File: src/rtl/mem_wb_pipe_pkg.sv
// Shared definitions for the MEM/WB stage: default widths and the packed
// pipeline entry type that neighbouring stages also use.
package mem_wb_pipe_pkg;

   localparam int DATA_W_DEF = 16;
   localparam int IDX_W_DEF  = 4;

   typedef struct packed {
      logic                  reg_write;
      logic                  memto_reg;
      logic [DATA_W_DEF-1:0] data_out;
      logic [DATA_W_DEF-1:0] result;
      logic [IDX_W_DEF-1:0]  reg_write_index;
   } mem_wb_entry_t;

   // Payload width of an entry for non-default widths (same field order as mem_wb_entry_t)
   function automatic int entry_width(input int data_w, input int idx_w);
      return 2 * data_w + idx_w + 2;
   endfunction

endpackage

File: src/rtl/pipe_skid_buf.sv
// Generic valid/ready pipeline register. SKID=1 adds a second entry so that
// o_ready is registered; SKID=0 is a single register with combinational ready.
module pipe_skid_buf #(
   parameter int WIDTH = 8,
   parameter bit SKID  = 1'b1
) (
   input  logic             i_clk,
   input  logic             i_rst_n,
   input  logic             i_flush,
   input  logic             i_valid,
   output logic             o_ready,
   input  logic [WIDTH-1:0] i_data,
   output logic             o_valid,
   input  logic             i_ready,
   output logic [WIDTH-1:0] o_data
);

   logic             r_main_valid;
   logic [WIDTH-1:0] r_main_data;
   logic             w_acc_in;
   logic             w_acc_out;

   assign w_acc_in  = i_valid & o_ready;
   assign w_acc_out = r_main_valid & i_ready;
   assign o_valid   = r_main_valid;
   assign o_data    = r_main_data;

   if (SKID) begin : g_skid
      logic             r_skid_valid;
      logic [WIDTH-1:0] r_skid_data;

      assign o_ready = ~r_skid_valid;

      // NOTE: data registers are reset too so the outputs come out of reset at a known 0.
      always_ff @(posedge i_clk or negedge i_rst_n) begin
         if (!i_rst_n) begin
            r_main_valid <= 1'b0;
            r_main_data  <= '0;
            r_skid_valid <= 1'b0;
            r_skid_data  <= '0;
         end else if (i_flush) begin
            r_main_valid <= 1'b0;
            r_skid_valid <= 1'b0;
         end else if (w_acc_out && r_skid_valid) begin
            // Skid is always the younger entry; o_ready=0 here so no input competes
            r_main_data  <= r_skid_data;
            r_skid_valid <= 1'b0;
         end else if (w_acc_in && (!r_main_valid || w_acc_out)) begin
            r_main_valid <= 1'b1;
            r_main_data  <= i_data;
         end else if (w_acc_in) begin
            r_skid_valid <= 1'b1;
            r_skid_data  <= i_data;
         end else if (w_acc_out) begin
            r_main_valid <= 1'b0;
         end
      end
   end else begin : g_single
      assign o_ready = ~r_main_valid | i_ready;

      always_ff @(posedge i_clk or negedge i_rst_n) begin
         if (!i_rst_n) begin
            r_main_valid <= 1'b0;
            r_main_data  <= '0;
         end else if (i_flush) begin
            r_main_valid <= 1'b0;
         end else if (w_acc_in) begin
            r_main_valid <= 1'b1;
            r_main_data  <= i_data;
         end else if (w_acc_out) begin
            r_main_valid <= 1'b0;
         end
      end
   end

endmodule

File: src/rtl/mem_wb_pipe.sv
// MEM/WB pipeline stage: skid-buffered entry register, write-back data select,
// bubble gating of the register write and a saturating retired-write counter.
module mem_wb_pipe
   import mem_wb_pipe_pkg::*;
#(
   parameter int DATA_W = DATA_W_DEF,
   parameter int IDX_W  = IDX_W_DEF,
   parameter bit SKID   = 1'b1,
   parameter int CNT_W  = 16
) (
   input  logic              Clk,
   input  logic              Rst,
   input  logic              Flush,
   input  logic              Valid2,
   output logic              Ready2,
   input  logic              RegWrite2,
   input  logic              MemotoReg2,
   input  logic [DATA_W-1:0] DataOut2,
   input  logic [DATA_W-1:0] Result2,
   input  logic [IDX_W-1:0]  RegWriteIndex2,
   output logic              Valid3,
   input  logic              Ready3,
   output logic              RegWrite3,
   output logic              MemotoReg3,
   output logic [DATA_W-1:0] DataOut3,
   output logic [DATA_W-1:0] Result3,
   output logic [IDX_W-1:0]  RegWriteIndex3,
   output logic [DATA_W-1:0] WbData3,
   output logic [CNT_W-1:0]  RetireCount
);

   localparam int ENTRY_W = entry_width(DATA_W, IDX_W);

   logic [ENTRY_W-1:0] w_entry_in;
   logic [ENTRY_W-1:0] w_entry_out;
   logic               w_reg_write;
   logic               w_retire;
   logic [CNT_W-1:0]   r_retire_cnt;

   assign w_entry_in = {RegWrite2, MemotoReg2, DataOut2, Result2, RegWriteIndex2};

   pipe_skid_buf #(
      .WIDTH (ENTRY_W),
      .SKID  (SKID)
   ) u_buf (
      .i_clk   (Clk),
      .i_rst_n (Rst),
      .i_flush (Flush),
      .i_valid (Valid2),
      .o_ready (Ready2),
      .i_data  (w_entry_in),
      .o_valid (Valid3),
      .i_ready (Ready3),
      .o_data  (w_entry_out)
   );

   assign {w_reg_write, MemotoReg3, DataOut3, Result3, RegWriteIndex3} = w_entry_out;

   // Stale data left behind by a flush or drain is made inert here
   assign RegWrite3 = w_reg_write & Valid3;
   assign WbData3   = MemotoReg3 ? DataOut3 : Result3;
   assign w_retire  = Valid3 & Ready3 & RegWrite3;

   // NOTE: state updates use non-blocking assignments so every flop samples pre-edge values.
   always_ff @(posedge Clk or negedge Rst) begin
      if (!Rst) begin
         r_retire_cnt <= '0;
      end else if (w_retire && (r_retire_cnt != {CNT_W{1'b1}})) begin
         r_retire_cnt <= r_retire_cnt + 1'b1;
      end
   end

   assign RetireCount = r_retire_cnt;

endmodule

File: config.mk
export PLATFORM = asap7
export DESIGN_NAME = mem_wb_pipe
export DESIGN_NICKNAME = d
export VERILOG_FILES = /design/src/rtl/mem_wb_pipe_pkg.sv /design/src/rtl/pipe_skid_buf.sv /design/src/rtl/mem_wb_pipe.sv
export SDC_FILE = /design/constraint.sdc
export NUM_CORES = 1
export LEC_CHECK = 0
export BUFFER_PORTS_ARGS = -buffer_cell BUFx2_ASAP7_75t_R
export CAP_MARGIN = 10
export CORE_ASPECT_RATIO = 0.75
export CORE_UTILIZATION = 35
export CORNER = BC
export DETAILED_ROUTE_END_ITERATION = 12
export PLACE_DENSITY_LB_ADDON = 0.2
export SLEW_MARGIN = 20
export SYNTH_ARGS = -nofsm -noshare
export SYNTH_HDL_FRONTEND = slang
export SYNTH_HIERARCHICAL = 1
export SYNTH_MINIMUM_KEEP_SIZE = 0
export SYNTH_SLANG_ARGS = --single-unit
File: constraint.sdc
# times in ps, capacitances in fF
create_clock -name Clk -period 340 [get_ports Clk]
set_input_delay 68 -clock Clk [delete_from_list [all_inputs] [get_ports Clk]]
set_output_delay 68 -clock Clk [all_outputs]
set_load 3 [all_outputs]
File: asap7_excerpts/config.mk
# Some lines of asap7/config.mk
# The design's config.mk overrides what is set with ?=.
export DONT_USE_CELLS          = *x1p*_ASAP7* *xp*_ASAP7*
export DONT_USE_CELLS          += SDF* ICG*
export IO_PLACER_H             ?= M4
export IO_PLACER_V             ?= M5
export MIN_ROUTING_LAYER       ?= M2
export MIN_CLK_ROUTING_LAYER   ?= M4
export MAX_ROUTING_LAYER       ?= M7
File: asap7_excerpts/tech.lef
# Some lines of asap7/lef/asap7_tech_1x_201209.lef
LAYER M2
  TYPE ROUTING ;
  DIRECTION HORIZONTAL ;
  WIDTH 0.018 ;
  PITCH 0.045 0.036 ;
END M2
LAYER M3
  TYPE ROUTING ;
  DIRECTION VERTICAL ;
  PITCH 0.036 ;
  WIDTH 0.018 ;
END M3
LAYER M4
  TYPE ROUTING ;
  DIRECTION HORIZONTAL ;
  PITCH 0.048 ;
  WIDTH 0.024 ;
END M4
LAYER M5
  TYPE ROUTING ;
  DIRECTION VERTICAL ;
  PITCH 0.048 ;
  WIDTH 0.024 ;
END M5
LAYER M6
  TYPE ROUTING ;
  DIRECTION HORIZONTAL ;
  PITCH 0.064 ;
  WIDTH 0.032 ;
END M6
LAYER M7
  TYPE ROUTING ;
  DIRECTION VERTICAL ;
  PITCH 0.064 ;
  WIDTH 0.032 ;
  TYPE ROUTING ;
  DIRECTION VERTICAL ;
END M7
# Some lines of asap7/lef/asap7sc7p5t_28_R_1x_220121a.lef
SITE asap7sc7p5t
  CLASS CORE ;
  SIZE 0.054 BY 0.270 ;
END asap7sc7p5t
File: asap7_excerpts/setRC.tcl
# Some lines of asap7/setRC.tcl
# kohm/um and fF/um, for estimates until the routed wires are extracted.
set_layer_rc -layer M2 -resistance 4.62311E-02 -capacitance 1.84542E-01
set_layer_rc -layer M3 -resistance 3.63251E-02 -capacitance 1.53955E-01
set_layer_rc -layer M4 -resistance 2.03083E-02 -capacitance 1.89434E-01
set_layer_rc -layer M5 -resistance 1.93005E-02 -capacitance 1.71593E-01
set_layer_rc -layer M6 -resistance 1.18619E-02 -capacitance 1.76146E-01
set_layer_rc -layer M7 -resistance 1.25311E-02 -capacitance 1.47030E-01
set_wire_rc -signal -resistance 3.23151E-02 -capacitance 1.73323E-01
set_wire_rc -clock -resistance 5.13971E-02 -capacitance 1.44549E-01
File: asap7_excerpts/cells.lib
/* Parts of the Liberty data used for synthesis and timing (excerpt, values as in the source).
   Cells: for some kinds of gate, the type with the most instances after synthesis (run 1). Some
   cells of the worst setup path after layout (run 1) are included. Some of that path's arcs have
   their delay table, in full. Further tables are examples, with their first few index points only.
   Units and nominal conditions, the same in each file, are given once. Other cells, attributes and
   tables are omitted. */
/* asap7/lib/NLDM/asap7sc7p5t_AO_RVT_FF_nldm_211120.lib.gz */
library (asap7sc7p5t_AO_RVT_FF_nldm_211120) {
  delay_model : table_lookup;
  capacitive_load_unit (1,ff);
  leakage_power_unit : "1pW";
  time_unit : "1ps";
  voltage_unit : "1V";
  nom_temperature : 0;
  nom_voltage : 0.77;
  operating_conditions (PVT_0P77V_0C) {
    process : 1;
    temperature : 0;
    voltage : 0.77;
  }
  lu_table_template (delay_template_7x7_x1) {
    variable_1 : input_net_transition;
    variable_2 : total_output_net_capacitance;
  }
  power_lut_template (power_template_7x7_x1) {
    variable_1 : input_transition_time;
    variable_2 : total_output_net_capacitance;
  }
  cell (AO21x1_ASAP7_75t_R) {
    area : 0.08748;
    leakage_power () {
      value : 82.0151;
    }
    pin (Y) {
      direction : output;
      function : "(A1 * A2) + (B)";
      max_capacitance : 46.08;
      timing () {
        related_pin : "A1";
        timing_sense : positive_unate;
        timing_type : combinational;
        cell_fall (delay_template_7x7_x1) {
          index_1 ("5, 10, 20, 40, 80, 160, 320");
          index_2 ("0.72, 1.44, 2.88, 5.76, 11.52, 23.04, 46.08");
          values ( \
            "14.2571, 16.4411, 20.2241, 27.1479, 40.5492, 67.1766, 120.356", \
            "15.7496, 17.9323, 21.7202, 28.649, 42.0583, 68.6894, 121.87", \
            "18.6259, 20.8265, 24.6215, 31.5558, 44.9752, 71.6158, 124.8", \
            "22.8343, 25.0844, 28.9883, 36.0342, 49.4996, 76.1285, 129.303", \
            "28.8652, 31.261, 35.103, 42.2648, 55.7363, 82.5066, 135.692", \
            "37.7409, 40.306, 44.4185, 51.5643, 65.0574, 91.8543, 145.171", \
            "51.3679, 54.197, 58.655, 65.942, 79.5256, 106.239, 159.547" \
          );
        }
      }
      internal_power () {
        related_pin : "B";
        when : "(!A1 * !A2)";
        rise_power (power_template_7x7_x1) {
          index_1 ("5, 10, 20");
          index_2 ("0.72, 1.44, 2.88");
          values ( \
            "0.124563, 0.130423, 0.135505", \
            "0.118582, 0.123404, 0.128664", \
            "0.11508, 0.119451, 0.125006" \
          );
        }
      }
    }
    pin (A1) {
      direction : input;
      capacitance : 0.620008;
    }
    pin (A2) {
      direction : input;
      capacitance : 0.634173;
    }
    pin (B) {
      direction : input;
      capacitance : 0.634463;
    }
  }
}
/* asap7/lib/NLDM/asap7sc7p5t_INVBUF_RVT_FF_nldm_220122.lib.gz */
library (asap7sc7p5t_INVBUF_RVT_FF_nldm_211120) {
  lu_table_template (delay_template_7x7_x1) {
    variable_1 : input_net_transition;
    variable_2 : total_output_net_capacitance;
  }
  cell (BUFx3_ASAP7_75t_R) {
    area : 0.08748;
    pin (Y) {
      direction : output;
      function : "A";
      max_capacitance : 92.16;
      timing () {
        related_pin : "A";
        timing_sense : positive_unate;
        timing_type : combinational;
        cell_rise (delay_template_7x7_x1) {
          index_1 ("5, 10, 20, 40, 80, 160, 320");
          index_2 ("1.44, 2.88, 5.76, 11.52, 23.04, 46.08, 92.16");
          values ( \
            "11.5991, 13.2707, 16.1685, 21.4832, 31.7658, 52.1587, 92.8633", \
            "13.1278, 14.7776, 17.6644, 22.9715, 33.2555, 53.6453, 94.3518", \
            "15.8255, 17.495, 20.3944, 25.6585, 35.9459, 56.3511, 97.0527", \
            "19.397, 21.1285, 24.0605, 29.4169, 39.6587, 60.0748, 100.767", \
            "24.01, 25.8579, 28.8689, 34.2457, 44.549, 64.9698, 105.804", \
            "29.7434, 31.8028, 35.0564, 40.4207, 50.6544, 71.1613, 111.883", \
            "36.184, 38.5544, 42.1955, 48.0169, 58.3653, 78.6883, 119.356" \
          );
        }
      }
    }
    pin (A) {
      direction : input;
      capacitance : 0.693513;
    }
  }
  cell (INVx1_ASAP7_75t_R) {
    area : 0.04374;
    leakage_power () {
      value : 32.6162;
    }
    pin (Y) {
      direction : output;
      function : "!A";
      max_capacitance : 46.08;
      timing () {
        related_pin : "A";
        timing_sense : negative_unate;
        timing_type : combinational;
        cell_fall (delay_template_7x7_x1) {
          index_1 ("5, 10, 20, 40, 80, 160, 320");
          index_2 ("0.72, 1.44, 2.88, 5.76, 11.52, 23.04, 46.08");
          values ( \
            "4.69356, 6.37879, 9.72935, 16.3992, 29.7051, 56.2699, 109.458", \
            "5.91043, 7.93671, 11.3697, 17.9746, 31.2557, 57.8164, 110.967", \
            "7.4414, 10.1602, 14.3589, 21.2492, 34.4354, 61.0358, 114.182", \
            "9.35102, 13.0167, 18.6943, 27.2499, 40.9069, 67.4718, 120.526", \
            "11.6061, 16.525, 24.021, 35.6269, 53.035, 80.1167, 133.667", \
            "14.0438, 20.6049, 30.6629, 45.8437, 69.4384, 104.651, 159.314", \
            "15.9662, 24.7547, 38.2493, 58.9832, 90.5531, 137.12, 207.424" \
          );
        }
      }
    }
    pin (A) {
      direction : input;
      capacitance : 0.683716;
    }
  }
}
/* asap7/lib/NLDM/asap7sc7p5t_OA_RVT_FF_nldm_211120.lib.gz */
library (asap7sc7p5t_OA_RVT_FF_nldm_211120) {
  cell (OA211x2_ASAP7_75t_R) {
    area : 0.11664;
    leakage_power () {
      value : 109.87;
    }
    pin (Y) {
      direction : output;
      function : "(A1 * B * C) + (A2 * B * C)";
      max_capacitance : 92.16;
    }
    pin (A1) {
      direction : input;
      capacitance : 0.541166;
    }
    pin (A2) {
      direction : input;
      capacitance : 0.570419;
    }
    pin (B) {
      direction : input;
      capacitance : 0.437017;
    }
    pin (C) {
      direction : input;
      capacitance : 0.447261;
    }
  }
}
/* asap7/lib/NLDM/asap7sc7p5t_SIMPLE_RVT_FF_nldm_211120.lib.gz */
library (asap7sc7p5t_SIMPLE_RVT_FF_nldm_250407) {
  cell (NOR2x1_ASAP7_75t_R) {
    area : 0.08748;
    cell_leakage_power : 45.8729;
    leakage_power () {
      value : 45.8729;
    }
    pin (Y) {
      direction : output;
      function : "(!A * !B)";
      max_capacitance : 46.08;
    }
    pin (A) {
      direction : input;
      capacitance : 1.08944;
    }
    pin (B) {
      direction : input;
      capacitance : 1.10419;
    }
  }
}
/* asap7/lib/NLDM/asap7sc7p5t_SEQ_RVT_FF_nldm_220123.lib */
library (asap7sc7p5t_SEQ_RVT_FF_nldm_220123) {
  power_lut_template (passive_power_template_7x1) {
    variable_1 : input_transition_time;
  }
  cell (DFFASRHQNx1_ASAP7_75t_R) {
    area : 0.37908;
    leakage_power () {
      value : 190.671;
    }
    pin (QN) {
      direction : output;
      function : "IQN";
      max_capacitance : 46.08;
    }
    pin (CLK) {
      direction : input;
      capacitance : 0.503152;
      internal_power () {
        when : "(!D * !RESETN * !SETN * !QN)";
        rise_power (passive_power_template_7x1) {
          index_1 ("5, 10");
          values ( \
            "0.3345, 0.32966" \
          );
        }
      }
    }
    pin (D) {
      direction : input;
      capacitance : 0.623429;
    }
    pin (RESETN) {
      direction : input;
      capacitance : 0.802909;
    }
    pin (SETN) {
      direction : input;
      capacitance : 1.16446;
    }
    ff (IQN,IQNN) {
      clear : "!SETN";
      clocked_on : "CLK";
      next_state : "!D";
      preset : "!RESETN";
    }
  }
}
Word level (Yosys, flattened, before mapping)
Index checks and enable logic that the tools add are counted.
{"block": "op_classes", "n_addsub": 1, "n_reduce_logical": 12, "bitwise": 8, "eq_ne": 4, "muxes": 12}
{"op": "2-to-1 mux 38 bit", "n": 2}
{"op": "adder 16 x 1 -> 16 bit (second input constant)", "n": 1}
{"op": "2-to-1 mux 16 bit", "n": 1}
{"op": "!= test 16 bit (second input constant)", "n": 1}
{"op": "2-to-1 mux 1 bit", "n": 9}
{"op": "nonzero test 3 bit", "n": 2}
{"op": "AND 1 bit", "n": 4}
{"op": "NOT 1 bit", "n": 4}
{"op": "AND reduction 2 bit", "n": 2}
{"op": "AND reduction 4 bit", "n": 1}
{"op": "logical AND 1 bit", "n": 3}
{"op": "!= test 3 x 2 -> 1 bit (second input constant)", "n": 1}
{"op": "!= test 3 bit (second input constant)", "n": 1}
{"op": "AND reduction 3 bit", "n": 1}
{"op": "!= test 2 bit (second input constant)", "n": 1}
{"op": "nonzero test 2 bit", "n": 1}
{"op": "zero test 1 bit", "n": 1}
{"op": "logical OR 1 bit", "n": 1}
{"block": "totals", "word_cells": 42, "ff_bits": 94, "input_bits": 43, "out_inout_bits": 72}

Depth between registers and ports, before layout
Gate-level depths: netlist (run 1).
{"block": "logic_depth", "depth_word": 6, "mapped_depth": 6}

Modules after synthesis
The synthesis (run 1) kept the hierarchy.
{"module": "pipe_skid_buf", "instances": 1, "cells_each": 389, "seq_area_each_um2": 29.568, "area_each_um2": 55.681}
{"module": "mem_wb_pipe", "instances": 1, "cells_each": 121, "seq_area_each_um2": 6.065, "area_each_um2": 15.732}

Worst setup path before layout (run 1)
OpenSTA, ideal clock, no wires.
{"block": "synth_path", "kind": "register to output", "start": "register u_buf.r_main_data[36] (netlist: u_buf/o_data[36])", "end": "output port WbData3[10]", "stages_incl_launch_ff": 5, "arrival_time_ps": 146.3, "n_path_buf": 1, "setup_slack_ps": 125.7, "cell_sequence": "DFFASRHQNx1 INVx1 INVx1 BUFx2 AO21x1"}
{"block": "synth_via", "elab_chain_cells": 1}
{"element": "start, declared", "line_no": "pipe_skid_buf.sv:19", "text": "logic [WIDTH-1:0] r_main_data;"}
{"element": "start signal, assigned", "line_no": "pipe_skid_buf.sv:46", "text": "r_main_data <= r_skid_data;"}
{"element": "start signal, assigned", "line_no": "pipe_skid_buf.sv:50", "text": "r_main_data <= i_data;"}
{"element": "2-to-1 mux 16 bit", "line_no": "mem_wb_pipe.sv:61", "text": "assign WbData3 = MemotoReg3 ? DataOut3 : Result3;"}
{"element": "end, declared", "line_no": "mem_wb_pipe.sv:28", "text": "output logic [DATA_W-1:0] WbData3,"}
Every way passes these cells.

Final worst setup path (run 1)
{"block": "layout_path", "start": "register u_buf.r_main_data[36] (netlist: u_buf/o_data[36])", "end": "output port WbData3[9]"}
Same word-level chain as after synthesis.

Use of the excerpt's cells after synthesis (run 1)
{"cell": "INVx1", "n": 97, "total_area_um2": 4.243}
{"cell": "AO21x1", "n": 95, "total_area_um2": 8.311}
{"cell": "DFFASRHQNx1", "n": 94, "total_area_um2": 35.634}
{"cell": "NOR2x1", "n": 45, "total_area_um2": 3.937}
{"cell": "OA211x2", "n": 39, "total_area_um2": 4.549}
{"cell": "BUFx3", "n": 10, "total_area_um2": 0.875}
{"cell": "other types (22)", "n": 130, "total_area_um2": 13.866}
{"cell": "total", "n": 510, "total_area_um2": 71.413}

Worst setup path after layout (run 1), arc by arc
With extracted wires. A load is pins plus wire; the timer also models wire resistance, so a delay can differ from the table's value at that load.
{"block": "layout_path_start", "kind": "register to output", "launch_clock_arrival_ps": 48.3}
{"cell": "DFFASRHQNx1", "pins": "CLK -> QN", "edges": "rise -> fall", "input_wire_delay_ps": 0.0, "input_slew_ps": 21.0, "fanout": 2, "output_load_fF": 2.16, "cell_delay_ps": 48.0, "t_out_ps": 96.3}
{"cell": "INVx1", "pins": "A -> Y", "edges": "fall -> rise", "input_wire_delay_ps": 0.2, "input_slew_ps": 23.6, "fanout": 1, "output_load_fF": 0.71, "cell_delay_ps": 9.1, "t_out_ps": 105.7}
{"cell": "BUFx3", "pins": "A -> Y", "edges": "rise -> rise", "input_wire_delay_ps": 0.0, "input_slew_ps": 10.5, "fanout": 18, "output_load_fF": 15.53, "cell_delay_ps": 25.4, "t_out_ps": 131.1}
{"cell": "INVx1", "pins": "A -> Y", "edges": "rise -> fall", "input_wire_delay_ps": 1.6, "input_slew_ps": 36.7, "fanout": 16, "output_load_fF": 14.60, "cell_delay_ps": 45.1, "t_out_ps": 177.8}
{"cell": "AO21x1", "pins": "A1 -> Y", "edges": "fall -> fall", "input_wire_delay_ps": 5.1, "input_slew_ps": 82.5, "fanout": 1, "output_load_fF": 0.81, "cell_delay_ps": 29.4, "t_out_ps": 212.3}
{"cell": "BUFx2", "pins": "A -> Y", "edges": "fall -> fall", "input_wire_delay_ps": 0.1, "input_slew_ps": 9.3, "fanout": 1, "output_load_fF": 3.27, "cell_delay_ps": 17.3, "t_out_ps": 229.8}
{"block": "layout_path_end", "arrival_time_ps": 230.2, "required_ps": 272.0, "setup_slack_ps": 41.8}

==> results of run 1 <==
==> flip-flops by register name, summed over array words and instances (netlist names) <==
register,flops
u_buf/o_data,38
u_buf/o_valid,1
u_buf/g_skid.r_skid_valid,1
u_buf/g_skid.r_skid_data,38
RetireCount,16
==> routing by layer <==
metal	vias to the layer above	share of wire
M3	291	0.46
M6	0	0
M1	1958	-
M4	68	0.084
M2	2979	0.42
M5	0	0.034
M7	-	0
==> report_power, final <==
| part | internal, W | total [W] | switching, W | leakage [nW] |
|---|---|---|---|---|
| sequential | 0.000524 | 0.000619 | 0.0000951 | 11.3 |
| combinational | 0.000237 | 0.000489 | 0.000252 | 28.4 |
| clock | 0.000111 | 0.000251 | 0.000140 | 1.33 |
==> cell families (layout without fill, tap and decap cells) <==
group,count (synthesis),count (layout),synth area share
DFF,94,94,0.499
and+or+nand+nor,95,95,0.125
xor gates and xnor gates,7,7,0.0157
AOI/OAI and AO/OA,183,183,0.260
buffers and inverters,129,237,0.0992
other,2,94,0.00122
==> layout make-up <==
cell class,instances,share of cell area
Clock inverter,2,0.00203
Multi-Input combinational cell,285,0.331
Clock buffer,14,0.0179
Tie cell,94,0.0476
Timing Repair Buffer,124,0.109
Sequential cell,94,0.413
Tap cell,90,0.0304
Inverter,97,0.0491
==> cell usage in the layout, fill, tap and decap left out, drive strengths merged <==
cell type and n:
BUF 138, INV 99, AO21 95, DFFASRHQN 94, TIEHI 94, NOR2 46
AOI21 42, OA211 39, AND2 20, OR3 10, OR4 9, XNOR2 7
OA21 4, OAI21 2, NOR3 2, OR2 2, NAND2 2, NAND3 1
AOI22 1, AND4 1, OR5 1, AND3 1
==> worst register-to-register path, delay by kind of cell, from the launching register on <==
kind	cells	stage delay (ps)
flip-flops	1	62
AND/OR/NAND/NOR	1	39
AO/OA/AOI/OAI	3	133
==> through the flow <==
stage | std cells | total power (W) | utilization
6_report | 800 | 0.00136 | 0.433
4_1_cts | 800 | 0.00137 | 0.433
3_3_place_gp | 784 | 0.00111 | 0.424
2_1_floorplan | 602 | 0.000976 | -
3_5_place_dp | 784 | 0.00112 | 0.424
5_1_grt | 800 | 0.00141 | 0.433
==> path summary, 6_finish.rpt <==
check / to / depth (start not counted)
min reg2reg: u_buf/o_data[33] / 1
max reg2reg: u_buf/o_data[6] / 4
max: WbData3[9] / 5
min in group asynchronous: RetireCount[2] / 1
min: u_buf/g_skid.r_skid_data[34] / 2
max in group asynchronous: u_buf/g_skid.r_skid_data[15] / 2
==> results.md, run 1 <==
- Placed Instance Area: between 80 and 90 µm²
- Drt drc: 0
- M2 Usage GRT: 0.180
- Critical path's top delay family: buffers and inverters
- Global route hottest layer: M2
- Worst Hold Class: in2reg
- M4 WL post-DR: approximately 140 µm
- Most frequent CP cell: INVx1
- M3 WL: 757 µm
- H-tree depth: 3
- RSZ-0062 raised after global routing: false
- Layout Nets: roughly 750
- Share of cells above drive strength 1: 0.313
- CP startpoint kind: flop
- Req. time, crit path: about 270 ps
- Clk sinks: between 90 and 100
- Fin crit period: about 300 ps
- DRT Wirelength: ~1600 µm
- Fin. max-slew vios: 0
- CP max-delay cell: DFFASRHQNx1
- Crit. End Element: primary output
- Core Box Area: 199 µm²
- Fmax achieved: between 3000 and 4000 MHz
- Worst-Skew Late Latency: roughly 49 ps
- CTS Hold Bufs: 0
- Final setup vio count: 0
- Register-to-register setup slack: between 90 and 100 ps
- Synth top area share: 0.499
- Drt pass-1 iters: 3
- Placer congestion estimate: about 0.54
- Setup crit start: u_buf/o_data[36]
- Starting density of the core: 0.358
- DR vias: roughly 5.3k
- Initial DRC count: just over 80
- WL per Instance: ~2 µm
- Clk slew on worst S/H paths: around 22 ps
- Average cell area after synthesis: 0.140 µm²
- Worst IR Drop VDD: 0.00494 V
- Postcts setup bufs: 0
- Top_reg_cell synth: DFFASRHQNx1
- Clk root buf: BUFx4
- Sequential share of the synthesized area: 0.499
- Number of port buffers: roughly 110
- Hold Crit Start: DataOut2[14]
- Worst EP arrival: 230 ps
- Dpl hpwl: approximately 1200 µm
- Power per cell area: 15700 nW/µm²
- GRT Overall Usage: 0.0755
- CP Buf/Inv Count: 4
- Most instantiated library cell after synthesis: INVx1
- Wl on M2: between 600 and 700 µm
- Final hold slack: between 20 and 30 ps
- # resized after CTS: 0
- Die Y: between 10 and 15 µm
- Setup ws final: roughly 42 ps
- IO Count: around 120
- Cell taking the most area after synthesis: DFFASRHQNx1
- GR Layer Usage M4: 0.0298
- MaxCap Viol Count: 0
- Number of global-route vias before repair: approximately 5.0k
- Die Wd: ~18 µm
- Global route overflow: 0
- Status: finished, final reports clean
- CTS tree: built
- Share of async-settable or async-resettable flops after synthesis: 1.00
- FF/Latch Area: 35.6 µm²
- Number of diodes: 0
- Synth Cell Area: about 71 µm²
- DIE AREA: around 270 µm²
- CTS Buffer Depth: 2
- Synth top cells by count: INVx1 (97), AO21x1 (95), DFFASRHQNx1 (94), NOR2x1 (45), AOI21x1 (42)
- Kind of critical path: reg2out
- Antenna Violating Nets Remaining: 0
- Area Growth Syn to Fin: 20.9%
- Fin crit share: 0.877
- CP peak stage delay: between 40 and 50 ps
- Pre-CTS WS: just under 80 ps
- Clock skew: roughly 3.9 ps
- CTS buffer count: 9
- Filler instances: approximately 1.1k
- First-pass GRT wire length: 2590 µm
- R2r startpoint: u_buf/o_valid
- Synth top area cells: DFFASRHQNx1 (50%), AO21x1 (12%), AOI21x1 (6.9%)
- Largest net degree at the start of global routing: 48
- Vias per std cell: about 6.6
- Area of the multi-input gates: between 20 and 30 µm²
- Pleak: 41.0 nW
- M3 usage: 0.141
- Fin Setup TNS: 0 ps
- Fin. Hold Viols: 0
- Worst-Margin Slew: about 110 ps
- Rows: between 40 and 50
- Ys Warns: 33
- Synth unique cells: 28
- Mapped Cells: 510
- Critical path cell sequence: INVx1 -> BUFx3 -> INVx1 -> AO21x1 -> BUFx2
- Max FO, Critical Path: 18
- #FFs+latches synth: between 90 and 100
- Slew headroom: 0.670
- Design area: about 86 µm²
Power figures use the tool's default switching activity.
==> run 2: changes to the inputs <==
--- a/config.mk
+++ b/config.mk
@@ -8,7 +8,7 @@
 export BUFFER_PORTS_ARGS = -buffer_cell BUFx2_ASAP7_75t_R
 export CAP_MARGIN = 10
 export CORE_ASPECT_RATIO = 0.75
-export CORE_UTILIZATION = 35
+export CORE_UTILIZATION = 45
 export CORNER = BC
 export DETAILED_ROUTE_END_ITERATION = 12
 export PLACE_DENSITY_LB_ADDON = 0.2
==> results.md, run 2 (synthesis gave the netlist of run 1 again) <==
- Status: finished, final reports clean
- Switching Fraction: 0.356 (-0.00200)
- P_sw: 0.000492 W (+1.1%)
- Number of global-route vias before repair: 5067 (+1.2%)
- H-tree depth: 3 (unchanged)
- Worst-Skew Late Latency: 49 ps (about the same)
- DIE AREA: 214 µm² (-20%)
- DR vias: 5325 (+0.55%)
- Starting density of the core: 0.457 (+0.0989)
- Pleak: 41.1 nW (+0.15%)
- Number of diodes: 0 (unchanged)
- Slew headroom: 0.675 (+0.00575)
- First-pass GRT wire length: 2490 µm (-4.1%)
- Clock skew: 3.33 ps (-0.563 ps)
- Placer congestion estimate: 0.572 (+5.3%)
- CP Buf/Inv Count: 3 (-1)
- Final setup vio count: 0 (unchanged)
- Dpl hpwl: 1090 µm (-5.3%)
- Rows: 40 (-11%)
- Reg2Reg Capture Point: u_buf/o_data[9]
- IO Count: 115 (unchanged)
- CTS Buffer Depth: 2 (unchanged)
- Vias per std cell: 6.74 (+1.8%)
- Initial DRC count: 183 (+120%)
- Drt drc: 0 (unchanged)
- Worst-Margin Slew: 104 ps (-1.84 ps)
- CTS Hold Bufs: 0 (unchanged)
- P_int: 0.000890 W (+2.0%)
- WL per Instance: 1.96 µm (-4.1%)
- RSZ-0062 raised after global routing: false
- Crit. End Element: primary output
- CTS buffer count: 9 (unchanged)
- Die Wd: 16.5 µm (-11%)
- Fin. Hold Viols: 0 (unchanged)
- Clock network fraction of design power: 0.199 (+0.014)
- Worst IR Drop VDD: 0.00424 V (-14%)
- Kind of critical path: reg2out
- Worst Hold Class: in2async
- Power per cell area: 16000 nW/µm² (+1.9%)
- Antenna Violating Nets Remaining: 0 (unchanged)
- Worst EP arrival: 197 ps (-33 ps)
- Most frequent CP cell: INVx1
- Fin crit period: 265 ps (-32.9 ps)
- # resized after CTS: 0 (unchanged)
- Commonest non-fill, non-tap cell in the layout: BUFx2
- Req. time, crit path: 272 ps (about the same)
- Gate power share: 0.353 (-0.007)
- Largest net degree at the start of global routing: 46 (-4.2%)
- Seq pwr share: 0.448 (-0.007)
- Clk sinks: 94 (unchanged)
- Most frequent cells in the layout: BUFx2 (114), INVx1 (97), AO21x1 (95)
- Fin. max-slew vios: 0 (unchanged)
- Clk slew on worst S/H paths: 21 ps (about the same)
- Fin Setup TNS: 0 ps (unchanged)
- R2r startpoint: u_buf/g_skid.r_skid_valid
- CP startpoint kind: flop
- Layout Nets: 748 (unchanged)
- Die Y: 12.9 µm (-10%)
- Fmax achieved: 3770 MHz (+12%)
- Core Box Area: 156 µm² (-22%)
- Final core occ: 0.551 (+0.118)
- Postcts setup bufs: 0 (unchanged)
- Drt pass-1 iters: 4 (+1)
- Fin crit share: 0.780 (-0.0969)
- Area Growth Syn to Fin: 20.7%
- Critical path's top delay family: buffers and inverters
- Register-to-register setup slack: 109 ps (+18 ps)
- Share of cells above drive strength 1: 0.313 (unchanged)
- GRT Overall Usage: 0.0899 (+0.0144)
- Global route overflow: 0 (unchanged)
- Reg2Reg Depth: 6 (+2)
- Clk root buf: BUFx4
- DRT Wirelength: 1550 µm (-5.3%)
- CP max-delay cell: DFFASRHQNx1
- Max FO, Critical Path: 16 (-2)
- Number of port buffers: 114 (unchanged)
- MaxCap Viol Count: 0 (unchanged)
- CTS tree: built
- CP peak stage delay: 48 ps (about the same)
- Critical path cell sequence: INVx1 -> INVx1 -> AO21x1 -> BUFx2
[run 2: cell count changes in the layout (fill, tap and decap cells not counted)]
cell,change
BUFx2,-3
INVx3,+3
BUFx12,+2
BUFx3,+2
BUFx6f,-2
BUFx8,-1
INVx4,-1
[run 2: final cells by class]
cell class,instances,area (µm²)
fillers,858,70.1
flip-flops and latches,94,35.6
multi-input cells,285,28.6
repair buffers,124,9.30
inverters,97,4.24
tie cells,94,4.11
well taps,80,2.33
clock buffers,12,1.62
clock inverters,4,0.306
[run 2: through the flow]
step | area [µm²] | instances | hold slack [ps] | worst slack, ps | total power, W
after floorplan | 75.4 | 602 | 37.8 | 126 | 0.000976
after global placement | 84.2 | 774 | 39.3 | 82.4 | 0.00111
after detailed placement | 84.2 | 774 | 39.3 | 80.8 | 0.00112
after CTS | 86.2 | 790 | 23.2 | 73.1 | 0.00139
after global routing | 86.2 | 790 | 21.6 | 64.2 | 0.00143
final | 86.2 | 790 | 23.4 | 74.7 | 0.00138
[run 2: how the worst max path moves through the flow]
stage	cells past startpoint	from	to	slack (ps)
after floorplan	4	u_buf/o_data[36]	WbData3[10]	126
after detailed placement	5	Ready3	u_buf/o_data[10]	81
after global placement	5	Ready3	u_buf/o_data[20]	82
final	4	u_buf/o_data[36]	WbData3[9]	75
after CTS	4	u_buf/o_data[36]	WbData3[6]	73
after global routing	4	u_buf/o_data[36]	WbData3[7]	64
[run 2: power by group through the flow]
stage	logic [W]	registers (W)	clock network, W
2_1_floorplan	0.000359	0.000617	0
3_3_place_gp	0.000484	0.000628	0
3_5_place_dp	0.000489	0.000629	0
4_1_cts	0.000491	0.000618	0.000278
5_1_grt	0.000512	0.000626	0.000290
6_report	0.000489	0.000619	0.000275
[run 2: per-layer routing]
metal  GRT usage  part of all wire  vias up  routed length [µm]
M4        0.0366              0.11       74                 167
M7             0                 0        -                   0
M2         0.212              0.39     2940                 604
M3         0.170              0.46      353                 716
M6             0                 0        0                   0
M5        0.0260             0.039        0                  60
M1             -                 -     1958                   -
==> run 3: changes to the inputs <==
==> constraint.sdc (replaced) <==
# times in ps, capacitances in fF
create_clock -name Clk -period 260 [get_ports Clk]
set_input_delay 52 -clock Clk [delete_from_list [all_inputs] [get_ports Clk]]
set_output_delay 52 -clock Clk [all_outputs]
set_load 3 [all_outputs]
==> results.md, run 3 (synthesis gave the netlist of run 1 again) <==
- Status: finished, final reports clean
- Final setup vio count: 0 (unchanged)
- Worst EP arrival: 198 ps (about the same)
- Clock skew: 3.18 ps (-0.155 ps)
- Commonest non-fill, non-tap cell in the layout: BUFx2
- P_int: 0.00116 W (+30%)
- First-pass GRT wire length: 2480 µm (-0.32%)
- Crit. End Element: primary output
- Clk slew on worst S/H paths: 19 ps (-2 ps)
- DR vias: 5292 (-0.62%)
- Fmax achieved: approximately 4000 MHz
- Design area: 86.2 µm² (about the same)
- Setup ws final: 10.3 ps (-64.5 ps)
- Pleak: 41.2 nW (+0.24%)
- DRT Wirelength: 1550 µm (-0.19%)
- CTS Buffer Depth: 2 (unchanged)
- Postcts setup bufs: 0 (unchanged)
- Max FO, Critical Path: 16 (unchanged)
- Final core occ: 0.551 (about the same)
- Switching Fraction: 0.351 (-0.00504)
- Rows: 40 (unchanged)
- Seq pwr share: 0.454 (+0.006)
- Layout Nets: 749 (+0.13%)
- Placed Instance Area: 84.4 µm² (+0.24%)
- Number of global-route vias before repair: 4900 (-3.3%)
- Req. time, crit path: 208 ps (-64 ps)
- H-tree depth: 3 (unchanged)
- Number of port buffers: 114 (unchanged)
- Largest net degree at the start of global routing: 53 (+15%)
- MaxCap Viol Count: 0 (unchanged)
- Pre-CTS WS: 29.0 ps (-51.8 ps)
- IO Count: 115 (unchanged)
- GRT Overall Usage: 0.0891 (-0.000886)
- P_sw: 0.000627 W (+27%)
- Number of diodes: 0 (unchanged)
- Drt pass-1 iters: 4 (unchanged)
- Fin Setup TNS: 0 ps (unchanged)
- Fin crit share: 0.960
- Clk root buf: BUFx4
- Initial DRC count: 152 (-17%)
- Placer congestion estimate: 0.578 (+1.0%)
- Share of cells above drive strength 1: 0.312 (-0.000969)
- Worst IR Drop VDD: 0.00591 V (+39%)
- Die Y: 12.9 µm (unchanged)
- Clock network fraction of design power: 0.187 (-0.012)
- CTS buffer count: 9 (unchanged)
- Power per cell area: 20700 nW/µm² (+29%)
- Starting density of the core: 0.457 (unchanged)
- Fin crit period: around 250 ps
- Core Box Area: 156 µm² (unchanged)
- Kind of critical path: reg2out
- WL per Instance: 1.96 µm (about the same)
- Fin. max-slew vios: 0 (unchanged)
- Area Growth Syn to Fin: 20.6% (about the same)
- CTS Hold Bufs: 0 (unchanged)
- Worst-Margin Slew: 108 ps (+3.70 ps)
- Slew headroom: 0.664 (-0.0116)
- Clk sinks: 94 (unchanged)
- Gate power share: 0.359 (+0.006)
- RSZ-0062 raised after global routing: false
- Dpl hpwl: 1080 µm (-1.4%)
- Most frequent cells in the layout: BUFx2 (116), INVx1 (97), AO21x1 (95)
- Filler instances: 851 (-0.82%)
- CTS tree: built
- CP startpoint kind: flop
- Worst Hold Class: in2async
- # resized after CTS: 0 (unchanged)
- FF/Latch Area: 35.6 µm² (unchanged)
- Drt drc: 0 (unchanged)
- Worst-Skew Late Latency: 48 ps (about the same)
- DIE AREA: 214 µm² (unchanged)
- Vias per std cell: 6.71 (-0.49%)
- Global route overflow: 0 (unchanged)
- Area of the multi-input gates: 28.6 µm² (unchanged)
- Die Wd: 16.5 µm (unchanged)
- Fin. Hold Viols: 0 (unchanged)
- Antenna Violating Nets Remaining: 0 (unchanged)
## run 3: cell types whose count changed in the layout (fill, tap and decap cells not counted), sizes merged
cell  delta
INV      -4
BUF      +3
## run 3: critical path, stage by stage, from the launching register on
cell,delay (ps)
DFFASRHQNx1,47
INVx1,12
INVx1,40
AO21x1,30
BUFx2,17
## run 3: power groups by stage
stage / clock (W) / sequential (W) / combinational, W
floorplan: 0 / 0.000806 / 0.000470
global placement: 0 / 0.000821 / 0.000634
detailed placement: 0 / 0.000822 / 0.000640
CTS: 0.000338 / 0.000809 / 0.000643
global route: 0.000353 / 0.000818 / 0.000669
finish: 0.000334 / 0.000809 / 0.000641
## run 3: per-stage QoR
stage	cells	total power, W	hold WS, ps
final	789	0.00178	15.4
after global routing	789	0.00184	11.9
after CTS	789	0.00179	14.1
after detailed placement	775	0.00146	39.3
after global placement	775	0.00145	39.3
after floorplan	602	0.00128	35.1
## run 3: final timing paths
| path | startpoint | end | slack [ps] | cells after the start |
|---|---|---|---|---|
| setup / recovery | u_buf/o_data[36] | WbData3[15] | 10 | 4 |
| hold / removal | Rst | u_buf/o_data[20] | 15 | 1 |
| setup reg to reg | u_buf/o_valid | u_buf/o_data[6] | 25 | 4 |
| hold reg to reg | u_buf/o_data[1] | u_buf/o_data[1] | 39 | 1 |
| max in group asynchronous | Rst | u_buf/g_skid.r_skid_data[13] | 166 | 2 |
| min in group Clk | Result2[8] | u_buf/g_skid.r_skid_data[12] | 16 | 2 |
## run 3: metal layers
metal  global-route usage  part of all wire  vias to the layer above  wire length [µm]
M1                      -                 -                     1958                 -
M2                  0.213              0.40                     2949               615
M3                  0.169              0.47                      320               733
M4                 0.0363             0.093                       65               144
M5                 0.0216             0.034                        0                52
M6                      0                 0                        0                 0
M7                      0                 0                        -                 0
## run 3: area by class of cell
type	count	share of cell area
Clock buffer	14	0.0198
Inverter	97	0.0492
Multi-Input combinational cell	285	0.332
Sequential cell	94	0.414
Tap cell	80	0.0271
Tie cell	94	0.0477
Timing Repair Buffer	125	0.110
